## config.mk

```make
export PLATFORM = ihp-sg13g2
export DESIGN_NAME = requant_flat
export DESIGN_NICKNAME = d
export VERILOG_FILES = /design/src/rtl/tpu_pkg.sv /design/src/rtl/requant_if.sv /design/src/rtl/requant_sat_clamp.sv /design/src/rtl/requant.sv /design/src/flat_wrapper.sv
export SDC_FILE = /design/constraint.sdc
export NUM_CORES = 2
export LEC_CHECK = 0
export BUFFER_PORTS_ARGS = -buffer_cell sg13g2_buf_2
export CAP_MARGIN = 20
export CORE_UTILIZATION = 43
export DETAILED_ROUTE_END_ITERATION = 6
export PLACE_DENSITY = 0.61
export SLEW_MARGIN = 10
export SYNTH_ARGS = -nofsm -noshare
export SYNTH_HDL_FRONTEND = slang
export SYNTH_SLANG_ARGS = --single-unit
```

## constraint.sdc

```tcl
create_clock -name clk_i -period 10.9 [get_ports clk_i]
set_input_delay 0 -clock clk_i [delete_from_list [all_inputs] [get_ports clk_i]]
set_output_delay 0 -clock clk_i [all_outputs]
set_load 0.01 [all_outputs]
```

## src/rtl/tpu_pkg.sv

```systemverilog
// Shared TPU datapath types and constants: accumulator/activation widths,
// the requantizer configuration record and the int8 activation range.
package tpu_pkg;

    localparam int ACC_W       = 32;
    localparam int ACT_W       = 8;
    localparam int REQ_SHIFT_W = 6;

    localparam logic signed [ACT_W-1:0] ACT_MAX = 8'sh7f;
    localparam logic signed [ACT_W-1:0] ACT_MIN = 8'sh80;

    typedef struct packed {
        logic signed [ACC_W-1:0]  scale;
        logic [REQ_SHIFT_W-1:0]   shift;
        logic signed [ACT_W-1:0]  zp;
    } req_cfg_t;

    // Identity transform: scale by one, no shift, no offset.
    localparam req_cfg_t REQ_CFG_RST = '{
        scale: 32'sd1,
        shift: '0,
        zp:    '0
    };

endpackage

```

## src/rtl/requant_if.sv

```systemverilog
// Requantizer bus: config load strobe and valid-only activation stream.
// master drives cfg/data inputs and observes outputs; slave is the block.
interface requant_if #(
    parameter int IN_W    = 32,
    parameter int SCALE_W = 32,
    parameter int SHIFT_W = 6,
    parameter int OUT_W   = 8
);

    logic               cfg_valid_i;
    logic [SCALE_W-1:0] cfg_scale_i;
    logic [SHIFT_W-1:0] cfg_shift_i;
    logic [OUT_W-1:0]   cfg_zp_i;
    logic               data_valid_i;
    logic [IN_W-1:0]    data_i;
    logic               data_valid_o;
    logic [OUT_W-1:0]   data_o;

    modport master (
        output cfg_valid_i, cfg_scale_i, cfg_shift_i, cfg_zp_i,
        output data_valid_i, data_i,
        input  data_valid_o, data_o
    );

    modport slave (
        input  cfg_valid_i, cfg_scale_i, cfg_shift_i, cfg_zp_i,
        input  data_valid_i, data_i,
        output data_valid_o, data_o
    );

endinterface

```

## src/rtl/requant_sat_clamp.sv

```systemverilog
// Combinational signed saturation of an IN_W value to OUT_W bits.
// Ports: x_i (signed IN_W input), y_o (signed OUT_W clamped result).
module sat_clamp #(
    parameter int IN_W  = 66,
    parameter int OUT_W = 8
) (
    input  logic signed [IN_W-1:0]  x_i,
    output logic [OUT_W-1:0]        y_o
);

    localparam logic signed [IN_W-1:0] MAXV = IN_W'((1 << (OUT_W - 1)) - 1);
    localparam logic signed [IN_W-1:0] MINV = -MAXV - IN_W'(1);

    always_comb begin
        y_o = x_i[OUT_W-1:0];
        if (x_i > MAXV) begin
            y_o = MAXV[OUT_W-1:0];
        end else if (x_i < MINV) begin
            y_o = MINV[OUT_W-1:0];
        end
    end

endmodule

```

## src/rtl/requant.sv

```systemverilog
// Requantizer: int32 activations -> int8 via scale, rounding shift,
// zero-point add and saturation in a 3-stage valid-only pipeline.
// Ports: clk_i, rst_i (async, active-high), bus (requant_if.slave).
module requant
    import tpu_pkg::*;
#(
    parameter int IN_W    = ACC_W,
    parameter int SCALE_W = ACC_W,
    parameter int SHIFT_W = REQ_SHIFT_W,
    parameter int OUT_W   = ACT_W
) (
    input  logic      clk_i,
    input  logic      rst_i,
    requant_if.slave  bus
);

    localparam int PROD_W = IN_W + SCALE_W;
    // One extra bit so the rounding increment cannot overflow.
    localparam int RND_W  = PROD_W + 1;
    localparam int SUM_W  = RND_W + 1;

    req_cfg_t cfg_q, cfg_d;

    logic                      s1_vld_q, s1_vld_d;
    logic signed [PROD_W-1:0]  s1_prod_q, s1_prod_d;
    logic [SHIFT_W-1:0]        s1_shift_q, s1_shift_d;
    logic signed [OUT_W-1:0]   s1_zp_q, s1_zp_d;

    logic                      s2_vld_q, s2_vld_d;
    logic signed [RND_W-1:0]   s2_r_q, s2_r_d;
    logic signed [OUT_W-1:0]   s2_zp_q, s2_zp_d;

    logic                      out_vld_q, out_vld_d;
    logic [OUT_W-1:0]          out_q, out_d;

    logic signed [RND_W-1:0]   prod_x;
    logic signed [RND_W-1:0]   rnd;
    logic signed [SUM_W-1:0]   sum;
    logic [OUT_W-1:0]          sat;

    // Stage 1 reads cfg_q, so a beat arriving with the load strobe
    // still sees the previous configuration.
    always_comb begin
        cfg_d = cfg_q;
        if (bus.cfg_valid_i) begin
            cfg_d.scale = $signed(bus.cfg_scale_i);
            cfg_d.shift = bus.cfg_shift_i;
            cfg_d.zp    = $signed(bus.cfg_zp_i);
        end
    end

    always_comb begin
        s1_vld_d   = bus.data_valid_i;
        s1_prod_d  = s1_prod_q;
        s1_shift_d = s1_shift_q;
        s1_zp_d    = s1_zp_q;
        if (bus.data_valid_i) begin
            s1_prod_d  = PROD_W'($signed(bus.data_i)) * PROD_W'(cfg_q.scale);
            s1_shift_d = cfg_q.shift;
            s1_zp_d    = cfg_q.zp;
        end
    end

    // Round half up: add half an LSB of the result, then floor-shift.
    always_comb begin
        prod_x   = RND_W'(s1_prod_q);
        rnd      = '0;
        s2_vld_d = s1_vld_q;
        s2_r_d   = s2_r_q;
        s2_zp_d  = s2_zp_q;
        if (s1_shift_q != '0) begin
            rnd = {{(RND_W-1){1'b0}}, 1'b1} << (s1_shift_q - SHIFT_W'(1));
        end
        if (s1_vld_q) begin
            s2_zp_d = s1_zp_q;
            if (s1_shift_q == '0) begin
                s2_r_d = prod_x;
            end else begin
                s2_r_d = (prod_x + rnd) >>> s1_shift_q;
            end
        end
    end

    assign sum = SUM_W'(s2_r_q) + SUM_W'(s2_zp_q);

    sat_clamp #(
        .IN_W  (SUM_W),
        .OUT_W (OUT_W)
    ) u_clamp (
        .x_i (sum),
        .y_o (sat)
    );

    always_comb begin
        out_vld_d = s2_vld_q;
        out_d     = out_q;
        if (s2_vld_q) begin
            out_d = sat;
        end
    end

    always_ff @(posedge clk_i or posedge rst_i) begin
        if (rst_i) begin
            cfg_q      <= REQ_CFG_RST;
            s1_vld_q   <= 1'b0;
            s1_prod_q  <= '0;
            s1_shift_q <= '0;
            s1_zp_q    <= '0;
            s2_vld_q   <= 1'b0;
            s2_r_q     <= '0;
            s2_zp_q    <= '0;
            out_vld_q  <= 1'b0;
            out_q      <= '0;
        end else begin
            cfg_q      <= cfg_d;
            s1_vld_q   <= s1_vld_d;
            s1_prod_q  <= s1_prod_d;
            s1_shift_q <= s1_shift_d;
            s1_zp_q    <= s1_zp_d;
            s2_vld_q   <= s2_vld_d;
            s2_r_q     <= s2_r_d;
            s2_zp_q    <= s2_zp_d;
            out_vld_q  <= out_vld_d;
            out_q      <= out_d;
        end
    end

    assign bus.data_valid_o = out_vld_q;
    assign bus.data_o       = out_q;

endmodule

```

## src/flat_wrapper.sv

```systemverilog
// flat-port wrapper written by rule: the top's interface ports become plain ports
module requant_flat import tpu_pkg::*;
#(
    parameter int IN_W    = ACC_W,
    parameter int SCALE_W = ACC_W,
    parameter int SHIFT_W = REQ_SHIFT_W,
    parameter int OUT_W   = ACT_W
)
  (clk_i, rst_i, bus_cfg_valid_i, bus_cfg_scale_i, bus_cfg_shift_i, bus_cfg_zp_i, bus_data_valid_i, bus_data_i, bus_data_valid_o, bus_data_o);
  requant_if #(.IN_W(IN_W), .SCALE_W(SCALE_W), .SHIFT_W(SHIFT_W), .OUT_W(OUT_W)) bus_i ();
  input  logic clk_i;
  input  logic rst_i;
  input wire logic [$bits(bus_i.cfg_valid_i)-1:0] bus_cfg_valid_i;
  input wire logic [$bits(bus_i.cfg_scale_i)-1:0] bus_cfg_scale_i;
  input wire logic [$bits(bus_i.cfg_shift_i)-1:0] bus_cfg_shift_i;
  input wire logic [$bits(bus_i.cfg_zp_i)-1:0] bus_cfg_zp_i;
  input wire logic [$bits(bus_i.data_valid_i)-1:0] bus_data_valid_i;
  input wire logic [$bits(bus_i.data_i)-1:0] bus_data_i;
  output wire logic [$bits(bus_i.data_valid_o)-1:0] bus_data_valid_o;
  output wire logic [$bits(bus_i.data_o)-1:0] bus_data_o;
  assign bus_i.cfg_valid_i = bus_cfg_valid_i;
  assign bus_i.cfg_scale_i = bus_cfg_scale_i;
  assign bus_i.cfg_shift_i = bus_cfg_shift_i;
  assign bus_i.cfg_zp_i = bus_cfg_zp_i;
  assign bus_i.data_valid_i = bus_data_valid_i;
  assign bus_i.data_i = bus_data_i;
  assign bus_data_valid_o = bus_i.data_valid_o;
  assign bus_data_o = bus_i.data_o;
  requant #(.IN_W(IN_W), .SCALE_W(SCALE_W), .SHIFT_W(SHIFT_W), .OUT_W(OUT_W)) u_core (.clk_i(clk_i), .rst_i(rst_i), .bus(bus_i));
endmodule
```

* Word level (Yosys, flattened, before mapping)
Index checks and enable logic that the tools add are counted.
** Word-level totals
- Bits of input ports :: 82
- Logic and storage cells :: 26
- Output and inout port bits :: 9
- Bits in registers :: 208
** Cells by class
- Muxes and demuxes :: 4
- $mul :: 1
- Shifts and indexed selects :: 2
- Reductions and logical operators :: 2
- Order comparisons :: 2
- Add/subtract/negate cells :: 3
** Operators by type and width (number)
- 65-bit 2-to-1 mux :: 2
- 65-bit by 8-bit adder with 66-bit output :: 1
- 66-bit by 8-bit greater-than comparator with 1-bit output, second input constant :: 1
- 66-bit by 8-bit < comparator with 1-bit output, second input constant :: 1
- 64-bit by 65-bit adder with 65-bit output :: 1
- 1-bit by 6-bit << shifter with 65-bit output, first input constant :: 1
- 65-bit by 6-bit >>> shifter with 65-bit output :: 1
- 32-bit by 32-bit multiplier with 64-bit output :: 1
- 8-bit 2-to-1 mux :: 2
- 6-bit zero test :: 1
- 6-bit nonzero test :: 1
- 6-bit by 1-bit subtractor with 6-bit output, second input constant :: 1

* Logic depth before layout (Yosys ltp)
- Depth after elaboration :: 6
- Mapped depth :: 51
- Depth with buffers taken out :: 37

* Modules after synthesis
A second synthesis with hierarchy kept.
** Unflattened totals
- Cells, all modules :: 11829
- Area, all modules :: 128416.4 µm²
** Modules (own cells, without submodules)
- requant :: sequential area each 10140.7 µm², times used 1, cells an instance 11779, area an instance 127797.7 µm²
- sat_clamp :: sequential area each 0.0 µm², times used 1, cells an instance 50, area an instance 618.7 µm²

* Worst setup path before layout
OpenSTA, ideal clock, no wires.
- Path kind :: register -> register
- Start :: register u_core.cfg_q[32] (netlist bit)
- End :: register u_core.s1_prod_q[61]
- Clock period less this slack :: 5.231 ns
- Path buffers :: 10
- Stages on the path, launching flop included :: 48
- Arrival time :: 5.109 ns
- Library setup time :: 0.122 ns
- Slack :: 5.669 ns
- Required time :: 10.778 ns
- Cell sequence :: dfrbpq_1 > buf_16 > nand4_1 > o21ai_1 > buf_2 > xnor2_1 > xnor2_1 > buf_2 > or3_1 > buf_2 > and4_1 > buf_1 > nor4_1 > mux2_1 > buf_2 > o21ai_1 > buf_2 > and4_1 > [12 not listed] > a21oi_2 > o21ai_1 > a221oi_1 > o21ai_1 > nand3_1 > a21oi_2 > o21ai_1 > nand3_1 > nand3_1 > buf_4 > a21o_1 > a21o_1 > a21oi_2 > a21oi_2 > a21oi_2 > o21ai_1 > xnor2_1 > mux2_1
** On the way
- Word-level cells in the longest chain between the ends :: 1
** Ends and longest elaborated chain
- start: declaration :: RTL line requant.sv:22 : req_cfg_t cfg_q, cfg_d;
- start signal: assignment :: RTL line requant.sv:115 : cfg_q <= cfg_d;
- 32-bit by 32-bit multiplier with 64-bit output :: RTL line requant.sv:58 : s1_prod_d = PROD_W'($signed(bus.data_i)) * PROD_W'(cfg_q.scale);
- end signal: assignment :: RTL line requant.sv:117 : s1_prod_q <= s1_prod_d;
- end: declaration :: RTL line requant.sv:25 : logic signed [PROD_W-1:0] s1_prod_q, s1_prod_d;
Every way passes these cells.
A chain may end at the register's enable or synchronous reset.

* Worst setup path after layout
- Start :: register u_core.cfg_q[33] (netlist bit)
- End :: register u_core.s1_prod_q[60]
Same word-level chain as after synthesis.

==> results.md <==
* Final setup violation count at 0
* Final setup margin at ~3500 ps
* Most common cell after layout, fill and taps aside: nand2_1
* Ports at 91
* Avg WL per Cell at around 27 um
* Post-Route Setup TNS at 0 ps
* Die Y at ~600 um
* Vias in the first global route at around 73000
* N_diodes at 0
* Crit path DAT at between 7000 and 8000 ps
* Fillcell total at approximately 21000
* DR iter-0 viols at between 5000 and 6000
* N_taps at 0
* Clock sinks at 207
* Nets at about 12000
* HP Class: input pin to flip-flop
* Worst Skew at 32.7 ps
* CTS buffer count at 31
* Vias at 77400
* ANT nets after route at 0
* Root Buffer: buf_16
* Fin. max-slew vios at 0
* GRT overflow at 0
* Final GP Congestion at between 0.5 and 0.6
* Synth cell types at 42
* Rel. slew slack at 68.4%
* Pre-CTS setup slack at 3450 ps
* Detail Placement HPWL at ~270000 um
* PortBufs at 90
* Setup bufs post-CTS at 0
* Clock H-tree levels at 2
* Worst-Skew Late Latency at around 290 ps
* Post-route DRC at 0
* Max-fanout violation count at 0
* Share of layout cells above drive strength 1 at 1.54%
* Global Route Usage Sum at 10.8%
* Fmax at about 0.13 GHz
* Reg clk slew, reported paths at 30 ps
* WP data required at 11070 ps
* RSZ-0062 raised after global routing: no
* Die X at just under 600 um
* Initial Util at a little over two fifths
* Final period utilization at between 60% and 70%
* Yosys warning count at 1
* Critical Path Max Stage Delay at between 400 and 500 ps
* Most frequent cells in the layout: 1900 x nand2_1, 1765 x xnor2_1, 1268 x o21ai_1
* Syn avg cell area at roughly 11 um2
* Core area at between 300000 and 400000 um2
* Syn nets at around 12000
* Clk buf depth at 3
* Sequential area share after synthesis at 7.47%
* CTS tree: built
* DIE AREA at around 360000 um2
* Outcome: finished, final reports clean
* Placed insts at approximately 12000
* Crit start category: flip-flop
* Largest net degree at the start of global routing at 9
* Layout area overhead at -6.47%
* Flop and latch count out of synthesis at just over 200
* Slowest-stage cell, CP: xnor2_1
* Min Tclk post-route at between 7000 and 8000 ps
* Crit Path Class: flip-flop to flip-flop
* Top cell by count, worst path: o21ai_1
* First-pass GRT wire length at between 400000 and 500000 um
* MaxCap Viol Count at 0
* Rows at 148
* Gate Count Post-Synth at ~12000
* Worst Max-Slew Pin Slew at ~790 ps
* Hold violation total from the final report at 0
* Critical Path Sink Type: flip-flop
* Crit-path max FO at 8
* Via-per-instance ratio at 6.62
* WL final at 310000 um
* Synth Cell Area at 136000 um2
* Initial antenna violation count at 1
* DRT Pass-1 Iters at 5
* Final std cells w/o fill at approximately 12000
-- layer usage --
| layer | wire length (um) | track usage, % | vias to the layer above |
|---|---|---|---|
| Metal5 | 293 | 0 | - |
| Metal4 | 17800 | 0.484 | 35 |
| Metal3 | 144000 | 18.4 | 2725 |
| Metal2 | 148000 | 24.7 | 35300 |
| Metal1 | - | - | 39300 |
-- layout make-up --
cell class	instances	area (um2)	share of cell area (%)
sequential	207	10100	7.99
clock inverter	1	5.44	0.00429
timing repair buffer	1012	7930	6.25
clock buffer	33	1500	1.18
multi-input combinational	10200	106000	83.4
inverter	271	1480	1.16
-- timing repair --
action / CTS / global route
endpoints found under the hold margin: 45 / 0
resized for setup: 0 / 0
hold buffers: 47 / 0
setup endpoints to repair: 0 / 0
-- final timing paths --
kind	slack, ps	cells after the start	end	from
worst max-delay path	3460	43	u_core.s1_prod_q[60]	u_core.cfg_q[33]
worst min-delay path	40	3	u_core.cfg_q[16]	bus_cfg_scale_i[2]
worst max register to register	3460	43	u_core.s1_prod_q[60]	u_core.cfg_q[33]
worst min register to register	290	2	u_core.s2_zp_q[7]	u_core.s1_zp_q[7]
max in group asynchronous	8930	9	u_core.s1_prod_q[52]	rst_i
min in group asynchronous	490	3	u_core.s1_zp_q[4]	rst_i
-- state kept, by name, summed over array words and instances, names as in the netlist --
register,flops
u_core.s1_zp_q,8
u_core.s1_prod_q,64
u_core.bus.data_valid_o,1
u_core.s1_vld_q,1
u_core.s2_r_q,64
u_core.s2_zp_q,8
u_core.out_vld_d,1
u_core.bus.data_o,8
u_core.s1_shift_q,6
u_core.cfg_q,46
-- kinds of logic after synthesis --
| family | after synthesis | synth area share (%) |
|---|---|---|
| muxes | 183 | 2.53 |
| and+or+nand+nor | 4822 | 29.9 |
| DFF | 207 | 7.47 |
| AOI/OAI and AO/OA | 2872 | 21.0 |
| buffers and inverters | 1910 | 14.5 |
| xor gates and xnor gates | 2297 | 24.6 |
-- cell usage after synthesis, drive strengths merged --
cell type,number,area (um2)
buf,1639,18200
nor3,196,1800
and2,283,2570
nand3,288,2610
nand2,1910,13900
nor4,67,740
a22oi,361,3920
nand3b,46,584
xor2,532,7720
a21o,297,3780
a21oi,841,7780
or2,249,2260
and3,74,940
nand2b,269,2450
or3,77,978
xnor2,1765,25600
and4,55,798
nor2,845,6150
dfrbpq,207,10100
or4,26,377
a221oi,105,1520
nor2b,173,1580
mux2,177,3210
inv,271,1480
nand4,264,2870
mux4,6,229
o21ai,1268,11500
-- critical path: cells and delay by family, from the launching register on --
family,cells,cell delay [ps]
buffers and inverters,6,1210
flip-flops,1,180
multiplexers,2,310
XOR/XNOR,9,1920
AO/OA/AOI/OAI,20,2760
AND/OR/NAND/NOR,6,940
-- metrics by stage --
step                      utilization (%)  cell area, um2  hold slack [ps]
after floorplan                         -          136000             32.2
after detailed placement             39.7          125000              151
after CTS                            40.4          127000             17.4
after global placement               39.7          125000              147
after global routing                 40.4          127000             43.0
final                                40.4          127000             39.4
Power is not shown: default switching activity piles up to over one toggle a cycle in this logic, so the estimate is an artifact.
